This run uses the ASAP7 PDK with modified .lib files. The gates' delay, capacitance and power values were changed, so the results differ from those of the original ASAP7. The other PDK files (.lef, .gds, wire RC) are unchanged.

==> src/rtl/imem_boot_loader_if.sv <==
// Loader byte stream, instruction-memory write port and CPU release signals.
// The loader itself is the slave side; the byte source / memory / CPU side is the master.
interface imem_boot_loader_if #(
  parameter int ADDR_W = 8
);
  logic              in_valid;
  logic [7:0]        in_data;
  logic              in_ready;
  logic              imem_we;
  logic [ADDR_W-1:0] imem_addr;
  logic [31:0]       imem_wdata;
  logic              cpu_rst;
  logic              load_done;
  logic              load_err;
  logic [ADDR_W:0]   words_loaded;

  modport slave (
    input  in_valid, in_data,
    output in_ready, imem_we, imem_addr, imem_wdata,
           cpu_rst, load_done, load_err, words_loaded
  );

  modport master (
    output in_valid, in_data,
    input  in_ready, imem_we, imem_addr, imem_wdata,
           cpu_rst, load_done, load_err, words_loaded
  );
endinterface

==> src/rtl/imem_boot_loader.sv <==
// Boot loader: zero-fills instruction memory, then takes a 16-bit word count
// and big-endian 32-bit words from a byte stream, writes them from address 0
// upward and finally releases the CPU from reset.
module imem_boot_loader #(
  parameter int DEPTH  = 256,
  parameter int ADDR_W = 8
) (
  input  logic                clk,
  input  logic                rst,
  imem_boot_loader_if.slave   bus
);

  // Counter wide enough to hold DEPTH itself (clear index, word count).
  localparam int CNT_W = ADDR_W + 1;

  typedef enum logic [2:0] {
    S_CLEAR,
    S_HDR_HI,
    S_HDR_LO,
    S_DATA,
    S_DONE,
    S_ERR
  } state_t;

  state_t              r_state;
  logic [CNT_W-1:0]    r_clr_cnt;
  logic [15:0]         r_n;
  logic [1:0]          r_byte_cnt;
  logic [23:0]         r_shift;
  logic                r_we;
  logic [ADDR_W-1:0]   r_addr;
  logic [31:0]         r_wdata;
  logic                r_cpu_rst;
  logic                r_done;
  logic                r_err;
  logic [CNT_W-1:0]    r_words;

  state_t              w_state_next;
  logic [CNT_W-1:0]    w_clr_cnt_next;
  logic [15:0]         w_n_next;
  logic [1:0]          w_byte_cnt_next;
  logic [23:0]         w_shift_next;
  logic                w_we_next;
  logic [ADDR_W-1:0]   w_addr_next;
  logic [31:0]         w_wdata_next;
  logic                w_cpu_rst_next;
  logic                w_done_next;
  logic                w_err_next;
  logic [CNT_W-1:0]    w_words_next;
  logic [15:0]         w_hdr_n;

  logic                w_in_ready;
  logic                w_accept;
  logic                w_last_word;

  // Byte acceptance is only possible while reading the header or the image.
  assign w_in_ready  = (r_state == S_HDR_HI) || (r_state == S_HDR_LO) || (r_state == S_DATA);
  assign w_accept    = bus.in_valid && w_in_ready;
  // True when the word being completed is the last one of the image.
  assign w_last_word = ((17'(r_words) + 17'd1) == {1'b0, r_n});

  // State and output registers; reset re-holds the CPU and restarts at CLEAR.
  always_ff @(posedge clk or negedge rst) begin
    if (!rst) begin
      r_state    <= S_CLEAR;
      r_clr_cnt  <= '0;
      r_n        <= '0;
      r_byte_cnt <= '0;
      r_shift    <= '0;
      r_we       <= 1'b0;
      r_addr     <= '0;
      r_wdata    <= '0;
      r_cpu_rst  <= 1'b0;
      r_done     <= 1'b0;
      r_err      <= 1'b0;
      r_words    <= '0;
    end else begin
      r_state    <= w_state_next;
      r_clr_cnt  <= w_clr_cnt_next;
      r_n        <= w_n_next;
      r_byte_cnt <= w_byte_cnt_next;
      r_shift    <= w_shift_next;
      r_we       <= w_we_next;
      r_addr     <= w_addr_next;
      r_wdata    <= w_wdata_next;
      r_cpu_rst  <= w_cpu_rst_next;
      r_done     <= w_done_next;
      r_err      <= w_err_next;
      r_words    <= w_words_next;
    end
  end

  // Next-state and next-output decode; the write strobe is a single-cycle pulse.
  always_comb begin
    w_state_next    = r_state;
    w_clr_cnt_next  = r_clr_cnt;
    w_n_next        = r_n;
    w_byte_cnt_next = r_byte_cnt;
    w_shift_next    = r_shift;
    w_we_next       = 1'b0;
    w_addr_next     = r_addr;
    w_wdata_next    = r_wdata;
    w_cpu_rst_next  = r_cpu_rst;
    w_done_next     = r_done;
    w_err_next      = r_err;
    w_words_next    = r_words;
    w_hdr_n         = {r_n[15:8], bus.in_data};

    case (r_state)
      S_CLEAR: begin
        // One zero write per cycle; the edge after the last write leaves CLEAR.
        if (r_clr_cnt < CNT_W'(DEPTH)) begin
          w_we_next      = 1'b1;
          w_addr_next    = r_clr_cnt[ADDR_W-1:0];
          w_wdata_next   = '0;
          w_clr_cnt_next = r_clr_cnt + 1'b1;
        end else begin
          w_state_next   = S_HDR_HI;
        end
      end

      S_HDR_HI: begin
        if (w_accept) begin
          w_n_next[15:8] = bus.in_data;
          w_state_next   = S_HDR_LO;
        end
      end

      S_HDR_LO: begin
        if (w_accept) begin
          w_n_next        = w_hdr_n;
          w_byte_cnt_next = '0;
          if (w_hdr_n == 16'd0) begin
            w_state_next = S_DONE;
          end else if (17'(w_hdr_n) > 17'(DEPTH)) begin
            w_state_next = S_ERR;
          end else begin
            w_state_next = S_DATA;
          end
        end
      end

      S_DATA: begin
        // Bytes shift in MSB first; the 4th byte completes and writes the word.
        if (w_accept) begin
          w_byte_cnt_next = r_byte_cnt + 2'd1;
          w_shift_next    = {r_shift[15:0], bus.in_data};
          if (r_byte_cnt == 2'd3) begin
            w_we_next    = 1'b1;
            w_addr_next  = r_words[ADDR_W-1:0];
            w_wdata_next = {r_shift, bus.in_data};
            w_words_next = r_words + 1'b1;
            if (w_last_word) begin
              w_state_next = S_DONE;
            end
          end
        end
      end

      S_DONE: begin
        w_done_next    = 1'b1;
        w_cpu_rst_next = 1'b1;
      end

      S_ERR: begin
        w_err_next = 1'b1;
      end

      default: begin
        w_state_next = S_CLEAR;
      end
    endcase
  end

  assign bus.in_ready     = w_in_ready;
  assign bus.imem_we      = r_we;
  assign bus.imem_addr    = r_addr;
  assign bus.imem_wdata   = r_wdata;
  assign bus.cpu_rst      = r_cpu_rst;
  assign bus.load_done    = r_done;
  assign bus.load_err     = r_err;
  assign bus.words_loaded = r_words;

endmodule

==> src/flat_wrapper.sv <==
// flat-port wrapper written by rule: the top's interface ports become plain ports
module imem_boot_loader_flat 
#(
  parameter int DEPTH  = 256,
  parameter int ADDR_W = 8
)
  (clk, rst, bus_in_valid, bus_in_data, bus_in_ready, bus_imem_we, bus_imem_addr, bus_imem_wdata, bus_cpu_rst, bus_load_done, bus_load_err, bus_words_loaded);
  imem_boot_loader_if #(.ADDR_W(ADDR_W)) bus_i ();
  input  logic clk;
  input  logic rst;
  input wire logic [$bits(bus_i.in_valid)-1:0] bus_in_valid;
  input wire logic [$bits(bus_i.in_data)-1:0] bus_in_data;
  output wire logic [$bits(bus_i.in_ready)-1:0] bus_in_ready;
  output wire logic [$bits(bus_i.imem_we)-1:0] bus_imem_we;
  output wire logic [$bits(bus_i.imem_addr)-1:0] bus_imem_addr;
  output wire logic [$bits(bus_i.imem_wdata)-1:0] bus_imem_wdata;
  output wire logic [$bits(bus_i.cpu_rst)-1:0] bus_cpu_rst;
  output wire logic [$bits(bus_i.load_done)-1:0] bus_load_done;
  output wire logic [$bits(bus_i.load_err)-1:0] bus_load_err;
  output wire logic [$bits(bus_i.words_loaded)-1:0] bus_words_loaded;
  assign bus_i.in_valid = bus_in_valid;
  assign bus_i.in_data = bus_in_data;
  assign bus_in_ready = bus_i.in_ready;
  assign bus_imem_we = bus_i.imem_we;
  assign bus_imem_addr = bus_i.imem_addr;
  assign bus_imem_wdata = bus_i.imem_wdata;
  assign bus_cpu_rst = bus_i.cpu_rst;
  assign bus_load_done = bus_i.load_done;
  assign bus_load_err = bus_i.load_err;
  assign bus_words_loaded = bus_i.words_loaded;
  imem_boot_loader #(.DEPTH(DEPTH), .ADDR_W(ADDR_W)) u_core (.clk(clk), .rst(rst), .bus(bus_i));
endmodule
==> config.mk <==
export PLATFORM = asap7
export DESIGN_NAME = imem_boot_loader_flat
export DESIGN_NICKNAME = d
export VERILOG_FILES = /design/src/rtl/imem_boot_loader_if.sv /design/src/rtl/imem_boot_loader.sv /design/src/flat_wrapper.sv
export SDC_FILE = /design/constraint.sdc
export NUM_CORES = 1
export LEC_CHECK = 0
export BC_NLDM_LIB_FILES = /design/modified/asap7sc7p5t_AO_RVT_FF_nldm_211120.lib /design/modified/asap7sc7p5t_INVBUF_RVT_FF_nldm_220122.lib /design/modified/asap7sc7p5t_OA_RVT_FF_nldm_211120.lib /design/modified/asap7sc7p5t_SIMPLE_RVT_FF_nldm_211120.lib /design/modified/asap7sc7p5t_SEQ_RVT_FF_nldm_220123.lib
export BUFFER_PORTS_ARGS = -buffer_cell BUFx4_ASAP7_75t_R
export CELL_PAD_IN_SITES_DETAIL_PLACEMENT = 1
export CELL_PAD_IN_SITES_GLOBAL_PLACEMENT = 2
export CORE_MARGIN = 1
export CORE_UTILIZATION = 37
export CORNER = BC
export CTS_CLUSTER_SIZE = 25
export DETAILED_ROUTE_END_ITERATION = 8
export HOLD_SLACK_MARGIN = 6.0
export PLACE_DENSITY_LB_ADDON = 0.1
export REMOVE_ABC_BUFFERS = 1
export SETUP_SLACK_MARGIN = 15.0
export SLEW_MARGIN = 20
export SYNTH_ARGS = -nofsm -noshare
export SYNTH_HDL_FRONTEND = slang
export SYNTH_SLANG_ARGS = --single-unit
==> constraint.sdc <==
# times in ps, capacitances in fF
create_clock -name clk -period 210 [get_ports clk]
set_clock_uncertainty 10 [all_clocks]
set_input_delay 21 -clock clk [delete_from_list [all_inputs] [get_ports clk]]
set_output_delay 21 -clock clk [all_outputs]
set_load 2 [all_outputs]
==> asap7_excerpts/config.mk <==
# Excerpt of asap7/config.mk
# The design's config.mk overrides what is set with ?=.
export DONT_USE_CELLS          = *x1p*_ASAP7* *xp*_ASAP7*
export DONT_USE_CELLS          += SDF* ICG*
export MIN_ROUTING_LAYER       ?= M2
export MIN_CLK_ROUTING_LAYER   ?= M4
export MAX_ROUTING_LAYER       ?= M7
==> asap7_excerpts/tech.lef <==
# Excerpt of asap7/lef/asap7_tech_1x_201209.lef
LAYER M2
  TYPE ROUTING ;
  DIRECTION HORIZONTAL ;
  WIDTH 0.018 ;
  PITCH 0.045 0.036 ;
END M2
LAYER M3
  TYPE ROUTING ;
  DIRECTION VERTICAL ;
  PITCH 0.036 ;
  WIDTH 0.018 ;
END M3
LAYER M4
  TYPE ROUTING ;
  DIRECTION HORIZONTAL ;
  PITCH 0.048 ;
  WIDTH 0.024 ;
END M4
LAYER M5
  TYPE ROUTING ;
  DIRECTION VERTICAL ;
  PITCH 0.048 ;
  WIDTH 0.024 ;
END M5
LAYER M6
  TYPE ROUTING ;
  DIRECTION HORIZONTAL ;
  PITCH 0.064 ;
  WIDTH 0.032 ;
END M6
LAYER M7
  TYPE ROUTING ;
  DIRECTION VERTICAL ;
  PITCH 0.064 ;
  WIDTH 0.032 ;
  TYPE ROUTING ;
  DIRECTION VERTICAL ;
END M7
# Excerpt of asap7/lef/asap7sc7p5t_28_R_1x_220121a.lef
SITE asap7sc7p5t
  CLASS CORE ;
  SIZE 0.054 BY 0.270 ;
END asap7sc7p5t
==> asap7_excerpts/setRC.tcl <==
# Excerpt of asap7/setRC.tcl
# Resistance in kohm and capacitance in fF, per um of wire. Final timing uses extracted values instead.
set_layer_rc -layer M2 -resistance 4.62311E-02 -capacitance 1.84542E-01
set_layer_rc -layer M3 -resistance 3.63251E-02 -capacitance 1.53955E-01
set_layer_rc -layer M4 -resistance 2.03083E-02 -capacitance 1.89434E-01
set_layer_rc -layer M5 -resistance 1.93005E-02 -capacitance 1.71593E-01
set_layer_rc -layer M6 -resistance 1.18619E-02 -capacitance 1.76146E-01
set_layer_rc -layer M7 -resistance 1.25311E-02 -capacitance 1.47030E-01
set_wire_rc -signal -resistance 3.23151E-02 -capacitance 1.73323E-01
set_wire_rc -clock -resistance 5.13971E-02 -capacitance 1.44549E-01
==> asap7_excerpts/modified/cells.lib <==
/* modified .lib: these are not the original PDK's values */
/* Excerpt of the modified library that the flow read. It holds, for a selection of cell families,
   the type with the most total area after synthesis of run 1. Some cells of the worst setup path
   after synthesis of run 1 are included. Some of that path's arcs have their delay table, with only
   the index points near the path's slews and loads. Of an arc's conditions, only those that set its
   delay on the path are kept. Further tables are examples, with their first few index points only.
   Units and nominal conditions, the same in each file, are given once. Everything else is left out.
   */
/* /design/modified/asap7sc7p5t_AO_RVT_FF_nldm_211120.lib (modified) */
library (asap7sc7p5t_AO_RVT_FF_nldm_211120) {
  delay_model : table_lookup;
  capacitive_load_unit (1,ff);
  leakage_power_unit : "1pW";
  time_unit : "1ps";
  voltage_unit : "1V";
  nom_voltage : 0.77;
  lu_table_template (delay_template_7x7_x1) {
    variable_1 : input_net_transition;
    variable_2 : total_output_net_capacitance;
  }
  power_lut_template (power_template_7x7_x1) {
    variable_1 : input_transition_time;
    variable_2 : total_output_net_capacitance;
  }
  cell (AO21x1_ASAP7_75t_R) {
    area : 0.08748;
    leakage_power () {
      value : 91.8569;
    }
    pin (Y) {
      direction : output;
      function : "(A1 * A2) + (B)";
      internal_power () {
        related_pin : "B";
        when : "(!A1 * !A2)";
        rise_power (power_template_7x7_x1) {
          index_1 ("5, 10, 20");
          index_2 ("0.72, 1.44");
          values ( \
            "0.0697553, 0.0730369", \
            "0.0664059, 0.0691062", \
            "0.0644448, 0.0668926" \
          );
        }
      }
    }
    pin (A1) {
      direction : input;
      capacitance : 0.651008;
    }
    pin (A2) {
      direction : input;
      capacitance : 0.665882;
    }
    pin (B) {
      direction : input;
      capacitance : 0.666186;
    }
  }
  cell (AO31x2_ASAP7_75t_R) {
    area : 0.23328;
    pin (Y) {
      direction : output;
      function : "(A1 * A2 * A3) + (B)";
      timing () {
        related_pin : "A3";
        timing_sense : positive_unate;
        timing_type : combinational;
        cell_rise (delay_template_7x7_x1) {
          index_1 ("5, 10, 20, 40");
          index_2 ("1.44, 2.88, 5.76");
          values ( \
            "15.8934, 18.4485, 22.8346", \
            "16.613, 19.1624, 23.5453", \
            "17.8137, 20.3745, 24.7741", \
            "19.6127, 22.2168, 26.6674" \
          );
        }
      }
    }
    pin (A1) {
      direction : input;
      capacitance : 1.29844;
    }
    pin (A2) {
      direction : input;
      capacitance : 1.21555;
    }
    pin (A3) {
      direction : input;
      capacitance : 1.20498;
    }
    pin (B) {
      direction : input;
      capacitance : 1.04577;
    }
  }
  cell (AOI22x1_ASAP7_75t_R) {
    area : 0.1458;
    pin (Y) {
      direction : output;
      function : "(!A1 * !B1) + (!A1 * !B2) + (!A2 * !B1) + (!A2 * !B2)";
      timing () {
        related_pin : "B1";
        timing_sense : negative_unate;
        timing_type : combinational;
        when : "(!A1 * A2 * B2)";
        cell_rise (delay_template_7x7_x1) {
          index_1 ("5, 10");
          index_2 ("0.72, 1.44");
          values ( \
            "9.34232, 11.2018", \
            "10.5773, 12.4419" \
          );
        }
      }
    }
    pin (A1) {
      direction : input;
      capacitance : 1.25886;
    }
    pin (A2) {
      direction : input;
      capacitance : 1.40171;
    }
    pin (B1) {
      direction : input;
      capacitance : 1.15835;
    }
    pin (B2) {
      direction : input;
      capacitance : 1.31099;
    }
  }
}
/* /design/modified/asap7sc7p5t_INVBUF_RVT_FF_nldm_220122.lib (modified) */
library (asap7sc7p5t_INVBUF_RVT_FF_nldm_211120) {
  lu_table_template (delay_template_7x7_x1) {
    variable_1 : input_net_transition;
    variable_2 : total_output_net_capacitance;
  }
  cell (BUFx6f_ASAP7_75t_R) {
    area : 0.1458;
    leakage_power () {
      value : 180.042;
    }
    pin (Y) {
      direction : output;
      function : "A";
      timing () {
        related_pin : "A";
        timing_sense : positive_unate;
        timing_type : combinational;
        cell_fall (delay_template_7x7_x1) {
          index_1 ("10, 20");
          index_2 ("5.76, 11.52");
          values ( \
            "17.5314, 20.7616", \
            "21.1591, 24.3301" \
          );
        }
      }
    }
    pin (A) {
      direction : input;
      capacitance : 1.35982;
    }
  }
  cell (INVx1_ASAP7_75t_R) {
    area : 0.04374;
    leakage_power () {
      value : 29.0284;
    }
    pin (Y) {
      direction : output;
      function : "!A";
      timing () {
        related_pin : "A";
        timing_sense : negative_unate;
        timing_type : combinational;
        cell_rise (delay_template_7x7_x1) {
          index_1 ("5, 10, 20");
          index_2 ("0.72, 1.44");
          values ( \
            "4.42733, 6.11076", \
            "5.68724, 7.54427", \
            "7.47025, 9.93696" \
          );
        }
      }
    }
    pin (A) {
      direction : input;
      capacitance : 0.717902;
    }
  }
}
/* /design/modified/asap7sc7p5t_OA_RVT_FF_nldm_211120.lib (modified) */
library (asap7sc7p5t_OA_RVT_FF_nldm_211120) {
  lu_table_template (delay_template_7x7_x1) {
    variable_1 : input_net_transition;
    variable_2 : total_output_net_capacitance;
  }
  power_lut_template (power_template_7x7_x1) {
    variable_1 : input_transition_time;
    variable_2 : total_output_net_capacitance;
  }
  cell (OA211x2_ASAP7_75t_R) {
    area : 0.11664;
    pin (Y) {
      direction : output;
      function : "(A1 * B * C) + (A2 * B * C)";
      timing () {
        related_pin : "B";
        timing_sense : positive_unate;
        timing_type : combinational;
        when : "(A1 * !A2 * C)";
        cell_rise (delay_template_7x7_x1) {
          index_1 ("10, 20");
          index_2 ("1.44, 2.88");
          values ( \
            "22.8951, 26.0265", \
            "25.2224, 28.3543" \
          );
        }
      }
    }
    pin (A1) {
      direction : input;
      capacitance : 0.784691;
    }
    pin (A2) {
      direction : input;
      capacitance : 0.827108;
    }
    pin (B) {
      direction : input;
      capacitance : 0.633675;
    }
    pin (C) {
      direction : input;
      capacitance : 0.648528;
    }
  }
  cell (OAI21x1_ASAP7_75t_R) {
    area : 0.11664;
    leakage_power () {
      value : 129.12;
    }
    pin (Y) {
      direction : output;
      function : "(!A1 * !A2) + (!B)";
      internal_power () {
        related_pin : "B";
        when : "(!A1 * A2)";
        rise_power (power_template_7x7_x1) {
          index_1 ("5, 10, 20");
          index_2 ("0.72, 1.44");
          values ( \
            "0.264515, 0.26963", \
            "0.258388, 0.261474", \
            "0.258461, 0.260803" \
          );
        }
      }
    }
    pin (A1) {
      direction : input;
      capacitance : 1.79685;
    }
    pin (A2) {
      direction : input;
      capacitance : 1.56443;
    }
    pin (B) {
      direction : input;
      capacitance : 1.99939;
    }
  }
}
/* /design/modified/asap7sc7p5t_SIMPLE_RVT_FF_nldm_211120.lib (modified) */
library (asap7sc7p5t_SIMPLE_RVT_FF_nldm_250407) {
  lu_table_template (delay_template_7x7) {
    variable_1 : input_net_transition;
    variable_2 : total_output_net_capacitance;
  }
  cell (AND2x2_ASAP7_75t_R) {
    area : 0.08748;
    cell_leakage_power : 63.9726;
    leakage_power () {
      value : 63.9726;
    }
    pin (Y) {
      direction : output;
      function : "(A * B)";
      timing () {
        related_pin : "A";
        timing_sense : positive_unate;
        timing_type : combinational;
        cell_rise (delay_template_7x7) {
          index_1 ("5, 10, 20");
          index_2 ("1.44, 2.88");
          values ( \
            "10.5551, 12.3624", \
            "11.2596, 13.0652", \
            "12.5169, 14.3321" \
          );
        }
      }
    }
    pin (A) {
      direction : input;
      capacitance : 0.644701;
    }
    pin (B) {
      direction : input;
      capacitance : 0.657793;
    }
  }
  cell (NAND2x1_ASAP7_75t_R) {
    area : 0.08748;
    cell_leakage_power : 55.4973;
    leakage_power () {
      value : 55.4973;
    }
    pin (Y) {
      direction : output;
      function : "(!A) + (!B)";
      timing () {
        related_pin : "A";
        timing_sense : negative_unate;
        timing_type : combinational;
        cell_rise (delay_template_7x7) {
          index_1 ("5, 10");
          index_2 ("0.72, 1.44, 2.88");
          values ( \
            "8.68553, 10.9281, 15.2872", \
            "10.5213, 12.7772, 17.166" \
          );
        }
      }
    }
    pin (A) {
      direction : input;
      capacitance : 1.59689;
    }
    pin (B) {
      direction : input;
      capacitance : 1.59921;
    }
  }
  cell (NOR2x1_ASAP7_75t_R) {
    area : 0.08748;
    cell_leakage_power : 45.8729;
    leakage_power () {
      value : 45.8729;
    }
    pin (Y) {
      direction : output;
      function : "(!A * !B)";
      timing () {
        related_pin : "A";
        timing_sense : negative_unate;
        timing_type : combinational;
        cell_rise (delay_template_7x7) {
          index_1 ("5, 10, 20");
          index_2 ("0.72, 1.44");
          values ( \
            "4.87375, 6.23068", \
            "5.74918, 7.14942", \
            "6.87701, 8.54648" \
          );
        }
      }
    }
    pin (A) {
      direction : input;
      capacitance : 1.59058;
    }
    pin (B) {
      direction : input;
      capacitance : 1.61212;
    }
  }
  cell (OR3x1_ASAP7_75t_R) {
    area : 0.08748;
    cell_leakage_power : 87.368;
    leakage_power () {
      value : 87.368;
    }
    pin (Y) {
      direction : output;
      function : "(A) + (B) + (C)";
    }
    pin (A) {
      direction : input;
      capacitance : 0.928247;
    }
    pin (B) {
      direction : input;
      capacitance : 0.870726;
    }
    pin (C) {
      direction : input;
      capacitance : 0.917701;
    }
  }
  cell (OR5x2_ASAP7_75t_R) {
    area : 0.13122;
    pin (Y) {
      direction : output;
      function : "(A) + (B) + (C) + (D) + (E)";
      timing () {
        related_pin : "B";
        timing_sense : positive_unate;
        timing_type : combinational;
        cell_fall (delay_template_7x7) {
          index_1 ("5, 10, 20");
          index_2 ("1.44, 2.88, 5.76");
          values ( \
            "31.3617, 34.5827, 39.7348", \
            "32.255, 35.4774, 40.628", \
            "34.1161, 37.3378, 42.4903" \
          );
        }
      }
    }
    pin (A) {
      direction : input;
      capacitance : 0.805513;
    }
    pin (B) {
      direction : input;
      capacitance : 0.742011;
    }
    pin (C) {
      direction : input;
      capacitance : 0.739187;
    }
    pin (D) {
      direction : input;
      capacitance : 0.739011;
    }
    pin (E) {
      direction : input;
      capacitance : 0.798612;
    }
  }
  cell (TIEHIx1_ASAP7_75t_R) {
    area : 0.04374;
    cell_leakage_power : 1.06376;
    leakage_power () {
      value : 1.06376;
    }
    pin (H) {
      direction : output;
      function : "1";
    }
  }
  cell (XNOR2x2_ASAP7_75t_R) {
    area : 0.16038;
    cell_leakage_power : 100.337;
    leakage_power () {
      value : 100.337;
    }
    pin (Y) {
      direction : output;
      function : "(A * B) + (!A * !B)";
      timing () {
        related_pin : "A";
        timing_sense : non_unate;
        timing_type : combinational;
        cell_rise (delay_template_7x7) {
          index_1 ("5, 10, 20");
          index_2 ("1.44, 2.88");
          values ( \
            "14.9294, 16.5619", \
            "15.7613, 17.3977", \
            "17.2173, 18.8516" \
          );
        }
      }
    }
    pin (A) {
      direction : input;
      capacitance : 1.158;
    }
    pin (B) {
      direction : input;
      capacitance : 1.08534;
    }
  }
}
/* /design/modified/asap7sc7p5t_SEQ_RVT_FF_nldm_220123.lib (modified) */
library (asap7sc7p5t_SEQ_RVT_FF_nldm_220123) {
  lu_table_template (delay_template_7x7) {
    variable_1 : input_net_transition;
    variable_2 : total_output_net_capacitance;
  }
  power_lut_template (passive_power_template_7x1) {
    variable_1 : input_transition_time;
  }
  cell (DFFASRHQNx1_ASAP7_75t_R) {
    area : 0.37908;
    leakage_power () {
      value : 150.63;
    }
    pin (QN) {
      direction : output;
      function : "IQN";
      timing () {
        related_pin : "CLK";
        timing_sense : non_unate;
        timing_type : rising_edge;
        cell_fall (delay_template_7x7) {
          index_1 ("5, 10");
          index_2 ("0.72, 1.44");
          values ( \
            "39.4442, 43.676", \
            "41.099, 45.3361" \
          );
        }
      }
    }
    pin (CLK) {
      direction : input;
      capacitance : 0.538373;
      internal_power () {
        when : "(!D * !RESETN * !SETN * !QN)";
        rise_power (passive_power_template_7x1) {
          index_1 ("5, 10");
          values ( \
            "0.270945, 0.267025" \
          );
        }
      }
    }
    pin (D) {
      direction : input;
      capacitance : 0.667069;
    }
    pin (RESETN) {
      direction : input;
      capacitance : 0.859113;
    }
    pin (SETN) {
      direction : input;
      capacitance : 1.24597;
    }
    ff (IQN,IQNN) {
      clear : "!SETN";
      clocked_on : "CLK";
      next_state : "!D";
      preset : "!RESETN";
    }
  }
}
(results with the modified .lib)
# --- Word level (Yosys, flattened, before mapping) ---
# Cells that the tools add are included.
word_totals:
  wordCells: 76
  ff_bits: 106
  inputBits: 11
op_classes:
  bitwise_logic: 2
  addsub: 4
  eq_ne: 14
  mux: 26
  reduce_logical: 16
  magnitude_cmp: 2
ops:
  columns: ["cell", "count"]
  rows:
  - ["32-bit 2-to-1 mux", 3]
  - ["32-bit case mux with 2 select lines", 1]
  - ["8-bit 2-to-1 mux", 4]
  - ["8-bit case mux with 2 select lines", 2]
  - ["3-bit 2-to-1 mux", 8]
  - ["9-bit by 1-bit adder with 9-bit output (second input constant)", 2]
  - ["17-bit by 16-bit equality test with 1-bit output", 1]
  - ["16-bit by 9-bit > comparator with 1-bit output (second input constant)", 1]
  - ["16-bit logical NOT", 1]
  - ["3-bit case mux with 5 select lines", 1]
  - ["9-bit by 1-bit adder with 10-bit output (second input constant)", 1]
  - ["2-bit by 1-bit inequality test with 1-bit output (second input constant)", 5]
  - ["9-bit less-than comparator (second input constant)", 1]
  - ["3-bit AND reduction", 3]
  - ["7-bit AND reduction", 1]
  - ["3-bit by 2-bit equality test with 1-bit output (second input constant)", 2]
  - ["3-bit equality test (second input constant)", 2]
  - ["2-bit AND reduction", 3]
  - ["2-bit 2-to-1 mux", 2]
  - ["2-bit inequality test (second input constant)", 2]
  - ["2-bit case mux with 2 select lines", 1]
  - ["4-bit AND reduction", 1]
  - ["2-bit nonzero test", 2]
  - ["3-bit by 1-bit equality test with 1-bit output (second input constant)", 1]
  - ["9 further kinds", 13]

# --- Depth between registers and ports, before layout ---
# Gate-level depths: netlist of run 1.
logic_depth:
  word_depth: 6
  mapped_depth: 9

# --- Worst setup path after synthesis of run 1 ---
# OpenSTA, ideal clock, no wires.
synth_timing:
  path_kind: "flip-flop to flip-flop"
  start: "register u_core.r_words[1] (netlist: u_core.bus.words_loaded[1])"
  end: "register u_core.r_state[2]"
  setup_time_ps: 16.2
  path_stages_with_launch: 8
  setup_slack_ps: -15.3
  t_arrival_ps: 199.2
  cell_sequence: "DFFASRHQNx1 BUFx6f OR5x2 OR3x1 AOI22x1 OA211x2 AO31x2 AO32x1"
synth_between:
  elab_chain_cells: 4
synth_rtl:
  columns: ["item", "line", "source"]
  rows:
  - ["start: declaration", "imem_boot_loader.sv:36", "logic [CNT_W-1:0] r_words;"]
  - ["start signal: assignment", "imem_boot_loader.sv:89", "r_words <= w_words_next;"]
  - ["9-bit by 1-bit adder with 10-bit output", "imem_boot_loader.sv:60", "assign w_last_word = ((17'(r_words) + 17'd1) == {1'b0, r_n});"]
  - ["17-bit by 16-bit equality test with 1-bit output", "imem_boot_loader.sv:60", null]
  - ["2-bit by 1-bit inequality test with 1-bit output (no source line)", null, null]
  - ["7-bit AND reduction (no source line)", null, null]
  - ["end signal: assignment", "imem_boot_loader.sv:78", "r_state <= w_state_next;"]
  - ["end: declaration", "imem_boot_loader.sv:25", "state_t r_state;"]
# Every way passes these cells.
# A chain may end at the register's enable or synchronous reset.

# --- Worst setup path in the final report of run 1 ---
layout_timing:
  start: "register u_core.r_state[0]"
  end: "register u_core.r_addr[1] (netlist: u_core.bus.imem_addr[1])"
layout_between:
  elab_chain_cells: 6
  word_cells_on_any_way: 13
layout_rtl:
  columns: ["item", "line", "source"]
  rows:
  - ["3-bit by 1-bit equality test with 1-bit output or 3-bit by 2-bit equality test with 1-bit output (tied branches)", "imem_boot_loader.sv:57", "assign w_in_ready = (r_state == S_HDR_HI) || (r_state == S_HDR_LO) || (r_state == S_DATA);"]
  - ["1-bit logical OR (2 in series)", "imem_boot_loader.sv:57", null]
  - ["1-bit logical AND", "imem_boot_loader.sv:58", "assign w_accept = bus.in_valid && w_in_ready;"]
  - ["2-bit by 1-bit inequality test with 1-bit output (no source line)", null, null]
  - ["4-bit AND reduction (no source line)", null, null]
  - ["end signal: assignment", "imem_boot_loader.sv:84", "r_addr <= w_addr_next;"]
  - ["end: declaration", "imem_boot_loader.sv:31", "logic [ADDR_W-1:0] r_addr;"]
# Several ways; a longest one is shown, not always the timed one.

# --- The excerpt's cells in the synthesized netlist of run 1 ---
synth_cells_by_type:
  columns: ["cell_type", "count", "area_um2"]
  rows:
  - ["DFFASRHQNx1", 106, 40.182]
  - ["AO21x1", 44, 3.849]
  - ["OAI21x1", 32, 3.732]
  - ["OR3x1", 39, 3.412]
  - ["XNOR2x2", 19, 3.047]
  - ["INVx1", 67, 2.931]
  - ["NOR2x1", 27, 2.362]
  - ["AND2x2", 23, 2.012]
  - ["BUFx6f", 8, 1.166]
  - ["OA211x2", 10, 1.166]
  - ["NAND2x1", 13, 1.137]
  - ["AO31x2", 2, 0.467]
  - ["AOI22x1", 1, 0.146]
  - ["OR5x2", 1, 0.131]
  - ["TIEHIx1", 1, 0.044]
  - ["other types (26)", 95, 10.177]
  - ["all cells", 488, 75.962]

# --- Worst setup path after synthesis of run 1, arc by arc ---
# OpenSTA, ideal clock, no wires.
synth_path_start:
  path_kind: "flip-flop to flip-flop"
  launch_clock_arrival_ps: 0.0
synth_path_arcs:
  columns: ["cell_type", "arc", "edges", "input_transition_ps", "fanout", "load_fF", "arc_delay_ps"]
  rows:
  - ["DFFASRHQNx1", "CLK to QN", "rise to fall", 0.0, 1, 1.36, 41.5]
  - ["BUFx6f", "A to Y", "fall to fall", 20.0, 10, 10.76, 23.9]
  - ["OR5x2", "B to Y", "fall to fall", 15.0, 4, 5.15, 40.5]
  - ["OR3x1", "B to Y", "fall to fall", 21.6, 1, 1.16, 21.9]
  - ["AOI22x1", "B1 to Y", "fall to rise", 9.8, 2, 1.33, 12.1]
  - ["OA211x2", "B to Y", "rise to rise", 16.2, 2, 2.41, 26.5]
  - ["AO31x2", "A3 to Y", "rise to rise", 14.3, 1, 0.54, 15.5]
  - ["AO32x1", "A3 to Y", "rise to rise", 7.4, 1, 0.67, 17.3]
synth_path_end:
  t_arrival_ps: 199.2
  required_time_ps: 183.8
  setup_slack_ps: -15.3

(results with the modified .lib)
==> results of run 1 <==
## worst max-delay path, cell delays in order (launching register included)
cell and delay, ps:
DFFASRHQNx1 62, BUFx3 24, OR3x2 24, OR2x6 21
AND2x6 16, BUFx6f 18, INVx5 7, OA211x2 21
AO21x1 11
## synth_stat cells, drive strengths merged (2+ instances only)
cell,n,area [sq um]
OAI21,32,3.73
OR3,41,3.64
DFFASRHQN,106,40.2
NAND2,13,1.14
AO31,2,0.467
OA211,10,1.17
AOI21,17,1.98
OR2,5,0.554
AND4,7,0.729
BUF,30,2.96
AO21,44,3.85
OR4,6,0.612
OR5,2,0.248
AND2,24,2.16
XOR2,5,0.802
XNOR2,21,3.40
INV,68,3.00
AND3,14,1.22
OA21,5,0.510
NOR2,27,2.36
## per-stage QoR
stage          setup TNS, ps  power [uW]  hold WS (ps)  std cells
2_1_floorplan          -3994        2580         -7.26        563
3_3_place_gp            -377        3220          28.1        795
3_5_place_dp            -345        3250          28.5        795
4_1_cts                 -665        4050          6.83        882
5_1_grt                -1112        4340          6.39        902
6_report                -844        4180          8.50        902
## state kept, by name, summed over array words and instances, names as in the netlist
signal,count
u_core.bus.cpu_rst,1
u_core.bus.imem_addr,8
u_core.bus.imem_wdata,32
u_core.bus.imem_we,1
u_core.bus.load_err,1
u_core.bus.words_loaded,9
u_core.r_byte_cnt,2
u_core.r_clr_cnt,9
u_core.r_n,16
u_core.r_shift,24
u_core.r_state,3
## routing by layer
layer,up-vias,global-route usage
M7,-,0
M6,0,0
M5,0,0.0189
M4,49,0.0193
M3,270,0.180
M2,3282,0.203
M1,2097,-
## worst paths after layout
kind / end / startpoint / slack [ps] / cells after the start
setup / recovery: u_core.bus.imem_addr[1] / u_core.r_state[0] / -23 / 8
hold / removal: u_core.r_n[8] / bus_in_data[0] / 9 / 4
setup reg to reg: u_core.bus.imem_addr[1] / u_core.r_state[0] / -23 / 8
hold reg to reg: u_core.bus.imem_wdata[30] / u_core.bus.imem_wdata[30] / 34 / 1
max in group asynchronous: u_core.bus.imem_wdata[10] / rst / 113 / 5
min in group asynchronous: u_core.r_shift[0] / rst / 16 / 5
## final cells by class
cell class / count / area (sq um) / share of cell area
tap: 104 / 3.03 / 0.0278
tie: 106 / 4.64 / 0.0425
inverter: 68 / 3.37 / 0.0309
multi-input combinational: 284 / 30.7 / 0.282
clock inverter: 5 / 0.671 / 0.00615
timing repair inverter: 1 / 0.102 / 0.000936
timing repair buffer: 217 / 25.2 / 0.231
sequential: 106 / 40.2 / 0.369
clock buffer: 11 / 1.11 / 0.0102
## power groups by stage
stage	Clock (uW)	Combinational [uW]	Sequential, uW
global placement	0	1940	1280
floorplan	0	1280	1300
detailed placement	0	1960	1290
global route	414	2630	1300
finish	387	2520	1270
CTS	395	2380	1270
## timing repair
item | CTS | global route
hold buffers | 27 | 1
setup buffers | 35 | 16
pin swaps | 49 | 12
gates resized for setup | 101 | 35
endpoints found under the setup margin | 108 | 109
endpoints found under the hold margin | 105 | 2
gates cloned | 9 | 3
## logic make-up (layout without fill, tap and decap cells)
group,count (synthesis),count (layout),synth area share
flops,106,106,0.529
buf+inv,98,302,0.0785
compound gates,115,115,0.164
simple gates,142,143,0.173
other cells,1,106,0.000576
xor+xnor,26,26,0.0553
## placed cells by master, fill, tap and decap left out, types with 7 or more instances in the layout
cell type    netlist  routed
OAI21x1           32      32
BUFx4              0      64
INVx3              1       7
AO21x1            44      43
AOI21x1           17      17
BUFx2             15      29
AND2x2            23      19
XNOR2x2           19      19
BUFx12f            0      21
NAND2x1           13      11
DFFASRHQNx1      106     106
NOR2x1            27      26
OR3x1             39      35
AND3x1            14      12
INVx1             67      56
BUFx6f             8      34
BUFx4f             3       7
TIEHIx1            1     106
OA211x2           10      10
BUFx3              4      73
==> impl_metrics.tcl, run 1 <==
set metrics [dict create \
    rows 52 \
    yosysWarningCount 1 \
    status "finished, violations left" \
    synth_seq_area_share 0.529 \
    syn_area_sq_um 76.0 \
    postLayoutCoreUtil 0.545 \
    ir_worst_vdd_mv 8.69 \
    synthToLayoutAreaGrowth_pct 43.5 \
    htree_levels 3 \
    vias 5698 \
    synthFlopType "DFFASRHQNx1" \
    coreArea_sq_um 200 \
    drive_gt1_frac 0.417 \
    routedWlPerCell_um 2.10 \
    worst_slack_ps -23.5 \
    comb_power_share 0.603 \
    ant_nets 0 \
    port_buffers 64 \
    syn_avg_cell_area_sq_um 0.156 \
    clk_path_buf_depth 2 \
    pwr-share-clk 0.093 \
    setup_viol 68 \
    clk_latency_ps 61 \
    grt_max_degree 30 \
    vias_per_cell 6.32 \
    p_int_uw 2210 \
    fin_crit_ps 233 \
    wl_m4_um 122 \
    hold_violations 0 \
    max_clock_freq_ghz 4.28 \
    clk_pin_slew_ps 29 \
    grt_pass1_wl_um 2870 \
    cts.sinks 106 \
    placed_area_sq_um 93.7 \
    critPathRequiredTime_ps 247 \
    die_w_um 16.3 \
    grt_usage 0.0865 \
    layout.nets 804 \
    dieArea_sq_um 267 \
    grt_setup_unrepaired "true" \
    m3_length_um 952 \
    synthArstFlopShare 1.00 \
    p_per_area_nw_per_um2 38300 \
    grt-ovfl-total 0 \
    diodes 0 \
    p_seq_frac 0.304 \
    slew_violations 0 \
    fillCellCount 1362 \
    fin_area_sq_um 109 \
    relSlewSlack 0.572 \
    syn_inst 488 \
    root_buffer "BUFx4" \
    cts_tree "done" \
    timing_worst_slew_pin_value_ps 137 \
    dieHeight_um 16.3 \
    p_sw_frac 0.471 \
    start_kind "flip-flop" \
    post-dp-hpwl_um 1230 \
    wl_um 1890 \
    synth_seq_cells 106 \
    wl_m2_um 771 \
    worstHoldPathType "in -> reg" \
    critPathMaxFanout 7 \
    drt_pass1_iterations 4 \
    post-route-period-util 1.11 \
    gp_congestion 0.540 \
    p_leak_uw 0.0528 \
    ys_types 41 \
    initial_utilization 0.380 \
    numCtsBuffers 9 \
    violations "negative setup slack" \
    drc 0 \
    path_class "reg -> reg" \
    cap_viol_max_count 0 \
    ios 65 \
    pre_cts_ws_ps -17.4 \
    p_switching_uw 1970 \
    cp-end-kind "flip-flop" \
    drt_iter0_drc 112 \
    grt_pass1_vias 5387 \
    top_layer "M5" \
    cp.arrival_ps 270 \
]
Note: power is estimated with default switching activity, not from simulation.
==> run 2: changes to the inputs <==
--- a/config.mk
+++ b/config.mk
@@ -7,6 +7,7 @@
 export LEC_CHECK = 0
 export BC_NLDM_LIB_FILES = /design/modified/asap7sc7p5t_AO_RVT_FF_nldm_211120.lib /design/modified/asap7sc7p5t_INVBUF_RVT_FF_nldm_220122.lib /design/modified/asap7sc7p5t_OA_RVT_FF_nldm_211120.lib /design/modified/asap7sc7p5t_SIMPLE_RVT_FF_nldm_211120.lib /design/modified/asap7sc7p5t_SEQ_RVT_FF_nldm_220123.lib
 export BUFFER_PORTS_ARGS = -buffer_cell BUFx4_ASAP7_75t_R
+export CAP_MARGIN = 20
 export CELL_PAD_IN_SITES_DETAIL_PLACEMENT = 1
 export CELL_PAD_IN_SITES_GLOBAL_PLACEMENT = 2
 export CORE_MARGIN = 1
@@ -14,7 +15,7 @@
 export CORNER = BC
 export CTS_CLUSTER_SIZE = 25
 export DETAILED_ROUTE_END_ITERATION = 8
-export HOLD_SLACK_MARGIN = 6.0
+export HOLD_SLACK_MARGIN = 12.0
 export PLACE_DENSITY_LB_ADDON = 0.1
 export REMOVE_ABC_BUFFERS = 1
 export SETUP_SLACK_MARGIN = 15.0
(results with the modified .lib)
==> run 2 against run 1 <==
The flow still finishes with violations (negative setup slack). Clock-buffer cell count unchanged. Die area is the same. Clock power is essentially flat. Largest power group unchanged.
==> impl_metrics.tcl, run 2 (synthesized netlist as in run 1, its figures left out) <==
set metrics [dict create \
    status "finished, violations left" \
    cp-end-kind "flip-flop" \
    slew_violations 0 \
    cp.arrival_ps 271 \
    drive_gt1_frac 0.418 \
    critPathMaxFanout 7 \
    path_class "reg -> reg" \
    dieArea_sq_um 267 \
    vias 5685 \
    grt_usage 0.0867 \
    p_sw_frac 0.471 \
    root_buffer "BUFx4" \
    cts_tree "done" \
    grt_max_degree 30 \
    port_buffers 64 \
    drc 0 \
    grt_pass1_wl_um 2880 \
    critPathRequiredTime_ps 248 \
    wl_um 1890 \
    fin_area_sq_um 109 \
    grt_setup_unrepaired "true" \
    final_cell_mix "106 x DFFASRHQNx1, 106 x TIEHIx1, 73 x BUFx3, 64 x BUFx4, 56 x INVx1" \
    seq_area_sq_um 40.2 \
    p_seq_frac 0.304 \
    numCtsBuffers 9 \
    setup_viol 68 \
    drt_pass1_iterations 4 \
    dieHeight_um 16.3 \
    grt-ovfl-total 0 \
    routedWlPerCell_um 2.09 \
    post-route-period-util 1.11 \
    max_clock_freq_ghz 4.28 \
    htree_levels 3 \
    worst_slack_ps -23.8 \
    clk_path_buf_depth 2 \
    rows 52 \
    start_kind "flip-flop" \
    worstHoldPathType "in -> async" \
    comb_power_share 0.603 \
    pwr-share-clk 0.092 \
    fillCellCount 1361 \
    die_w_um 16.3 \
    synthToLayoutAreaGrowth_pct 43.6 \
    hold_violations 0 \
    cts.sinks 106 \
    largest_reg_flops 32 \
    fin_crit_ps 234 \
    ant_nets 0 \
    ir_worst_vdd_mv 8.65 \
    ios 65 \
    total_power_uw 4180 \
    clk_latency_ps 61 \
    violations "negative setup slack" \
    diodes 0 \
    drt_iter0_drc 109 \
    p_int_uw 2210 \
    placed_area_sq_um 93.7 \
    multi_input_area_sq_um 30.7 \
    p_per_area_nw_per_um2 38300 \
    post-dp-hpwl_um 1230 \
    vias_per_cell 6.30 \
    layout.nets 805 \
    p_leak_uw 0.0528 \
    coreArea_sq_um 200 \
    relSlewSlack 0.574 \
    p_switching_uw 1970 \
    initial_utilization 0.380 \
    cap_viol_max_count 0 \
    timing_worst_slew_pin_value_ps 136 \
    clk_pin_slew_ps 29 \
    grt_pass1_vias 5402 \
    gp_congestion 0.540 \
]
[run 2: worst paths after layout]
check                      cells past startpoint  slack (ps)                 startpoint                        end
setup / recovery                               8         -24          u_core.r_state[0]   u_core.bus.imem_wdata[2]
hold / removal                                 5          16                        rst          u_core.r_shift[0]
setup reg to reg                               8         -24          u_core.r_state[0]   u_core.bus.imem_wdata[2]
hold reg to reg                                1          34  u_core.bus.imem_wdata[30]  u_core.bus.imem_wdata[30]
max in group asynchronous                      5         113                        rst  u_core.bus.imem_wdata[10]
min in group clk                               5          16               bus_in_valid       u_core.r_byte_cnt[1]
[run 2: critical path, stage by stage, from the launching register on]
cell         delay, ps
DFFASRHQNx1         62
BUFx3               24
OR3x2               24
OR2x6               21
AND2x6              16
INVx8                9
BUFx12f             19
AND3x1              13
AO21x1              12
[run 2: per-stage QoR]
stage               cells  setup TNS, ps   util  setup WS (ps)  hold WS, ps
global placement      795           -377  0.468          -15.5         28.1
CTS                   884           -665  0.529          -21.6         13.6
global route          903          -1112  0.545          -28.8         13.5
floorplan             563          -3994      -          -96.1        -7.26
detailed placement    795           -345  0.468          -17.4         28.5
finish                903           -837  0.545          -23.8         15.9
[run 2: cell type report]
cell class,instances,area share
tie cells,106,0.0425
clock inverters,5,0.00615
multi-input cells,284,0.281
clock buffers,11,0.0102
inverters,68,0.0309
repair inverters,1,0.000936
repair buffers,218,0.232
flip-flops and latches,106,0.368
well taps,104,0.0278
[run 2: repair_timing]
action                     CTS  global route
setup endpoints to repair  108           109
gates resized for setup    101            35
gates cloned                 9             3
pin swaps                   49            12
hold buffers                29             0
hold endpoints to repair   141             0
setup buffers               35            16
[run 2: metal layers]
metal,part of all wire,global-route usage,vias to the layer above,routed length [um]
M7,0,0,-,0
M6,0,0,0,0
M5,0.024,0.0189,0,45
M4,0.069,0.0193,49,130
M3,0.50,0.180,269,953
M2,0.40,0.203,3268,759
M1,-,-,2099,-
[run 2: power groups by stage]
| stage | logic [uW] | registers [uW] | clock network [uW] |
|---|---|---|---|
| final | 2520 | 1270 | 386 |
| after detailed placement | 1960 | 1290 | 0 |
| after global placement | 1940 | 1280 | 0 |
| after floorplan | 1280 | 1300 | 0 |
| after CTS | 2380 | 1270 | 395 |
| after global routing | 2630 | 1300 | 415 |
==> run 3: changes to the inputs <==
--- a/config.mk
+++ b/config.mk
@@ -16,9 +16,9 @@
 export CTS_CLUSTER_SIZE = 25
 export DETAILED_ROUTE_END_ITERATION = 8
 export HOLD_SLACK_MARGIN = 12.0
-export PLACE_DENSITY_LB_ADDON = 0.1
+export PLACE_DENSITY = 0.84
 export REMOVE_ABC_BUFFERS = 1
-export SETUP_SLACK_MARGIN = 15.0
+export SETUP_SLACK_MARGIN = 2.0
 export SLEW_MARGIN = 20
 export SYNTH_ARGS = -nofsm -noshare
 export SYNTH_HDL_FRONTEND = slang
(results with the modified .lib)
==> run 3 against run 2 <==
Critical endpoint is now u_core.r_state[2]. The run still ends with negative setup slack unresolved. Final cell count down 4.0%. Flip-flop and latch count unchanged. Sequential power about the same. Critical path depth down 2. Clock power down 1%. Combinational power down 11%. Die area unchanged. Setup slack worse by 1.7 ps.
==> impl_metrics.tcl, run 3 (synthesized netlist as in run 1, its figures left out) <==
set metrics [dict create \
    status "finished, violations left" \
    violations "negative setup slack" \
    post-route-period-util 1.12 \
    htree_levels 3 \
    dp.cells 790 \
    drc 0 \
    hold_violations 0 \
    cp.arrival_ps 271 \
    p_switching_uw 1870 \
    cts_tree "done" \
    relSlewSlack 0.520 \
    rows 52 \
    grt_max_degree 36 \
    pre_cts_ws_ps -17.0 \
    path_class "reg -> reg" \
    coreArea_sq_um 200 \
    p_leak_uw 0.0473 \
    root_buffer "BUFx4" \
    vias_per_cell 6.27 \
    routedWlPerCell_um 2.01 \
    dieArea_sq_um 267 \
    ios 65 \
    max_clock_freq_ghz 4.25 \
    setup_viol 54 \
    port_buffers 64 \
    largest_reg_flops 32 \
    crit_path_cell_trace "OR5x2 > OR3x1 > AOI22x1 > OA211x2 > AO31x2 > AO32x1" \
    ant_nets 0 \
    timing_worst_slew_pin_value_ps 154 \
    grt_usage 0.0812 \
    grt_setup_unrepaired "true" \
    grt_pass1_wl_um 2760 \
    p_int_uw 2010 \
    comb_power_share 0.577 \
    fin_crit_ps 235 \
    start_kind "flip-flop" \
    initial_utilization 0.380 \
    numCtsBuffers 9 \
    p_seq_frac 0.324 \
    slew_violations 0 \
    holdWs_ps 16.3 \
    drt_iter0_drc 139 \
    gp_congestion 0.541 \
    cts.sinks 106 \
    final_cell_mix "106 x DFFASRHQNx1, 106 x TIEHIx1, 69 x BUFx4, 60 x INVx1, 56 x BUFx3" \
    cp-end-kind "flip-flop" \
    p_per_area_nw_per_um2 37800 \
    p_sw_frac 0.482 \
    clk_pin_slew_ps 28 \
    wl_um 1740 \
    grt-ovfl-total 0 \
    cap_viol_max_count 0 \
    worstHoldPathType "in -> async" \
    stdcell_count 867 \
    ir_worst_vdd_mv 10.0 \
    drive_gt1_frac 0.380 \
    cpPeakStageDelay_ps 64 \
    placed_area_sq_um 93.0 \
    post-dp-hpwl_um 1180 \
    fin_area_sq_um 103 \
    synthToLayoutAreaGrowth_pct 35.4 \
    vias 5440 \
    critPathSlowestCell "DFFASRHQNx1" \
    grt_pass1_vias 5422 \
    drt_pass1_iterations 4 \
    clk_latency_ps 61 \
    diodes 0 \
    layout.nets 769 \
    clk_path_buf_depth 2 \
    dieHeight_um 16.3 \
    pwr-share-clk 0.098 \
    die_w_um 16.3 \
    worst_slack_ps -25.5 \
    critPathRequiredTime_ps 246 \
    critPathMaxFanout 5 \
]
[run 3: path summary, 6_finish.rpt]
kind                                                  from             endpoint  slack [ps]  depth (start not counted)
max in group asynchronous                              rst    u_core.r_state[2]         107                          5
worst max register to register  u_core.bus.words_loaded[3]    u_core.r_state[2]         -25                          6
worst max-delay path            u_core.bus.words_loaded[3]    u_core.r_state[2]         -25                          6
worst min-delay path                                   rst  u_core.r_clr_cnt[0]          16                          5
worst min register to register          u_core.bus.cpu_rst   u_core.bus.cpu_rst          34                          1
min in group clk                            bus_in_data[4]        u_core.r_n[4]          18                          5
[run 3: routing by layer]
metal / share of wire / GRT usage / routed length, um / vias up
M1: - / - / - / 2026
M2: 0.38 / 0.179 / 654 / 3124
M3: 0.53 / 0.175 / 919 / 232
M4: 0.064 / 0.0162 / 112 / 58
M5: 0.030 / 0.0237 / 52 / 0
M6: 0 / 0 / 0 / 0
M7: 0 / 0 / 0 / -
[run 3: timing repair]
action / in CTS / in global routing
gates resized for setup: 66 / 19
endpoints found under the setup margin: 61 / 75
gates cloned: 4 / 2
pin swaps: 53 / 13
hold endpoints to repair: 100 / 0
hold buffers: 30 / 0
setup buffers: 21 / 9
[run 3: worst max-delay path: cells and delay by family (launching register included)]
kind	cells	cell delay (ps)
compound gates	4	75
simple gates	2	70
flops	1	64
[run 3: final cells by class]
class | count | area, sq um
Fill cell | 1329 | 97.3
Sequential cell | 106 | 40.2
Multi-Input combinational cell | 283 | 30.1
Timing Repair Buffer | 184 | 19.9
Tie cell | 106 | 4.64
Inverter | 68 | 3.28
Tap cell | 104 | 3.03
Clock buffer | 11 | 1.06
Clock inverter | 5 | 0.671
[run 3: through the flow]
step	util	total power (uW)	TNS, ps
6_report	0.514	3880	-669
2_1_floorplan	-	2580	-3994
5_1_grt	0.514	4030	-966
4_1_cts	0.507	3840	-471
3_3_place_gp	0.465	3170	-392
3_5_place_dp	0.465	3210	-418
[run 3: power groups by stage]
stage	sequential (uW)	clock, uW	combinational (uW)
6_report	1260	382	2240
5_1_grt	1280	407	2340
4_1_cts	1260	386	2190
3_5_place_dp	1290	0	1920
3_3_place_gp	1280	0	1900
2_1_floorplan	1300	0	1280
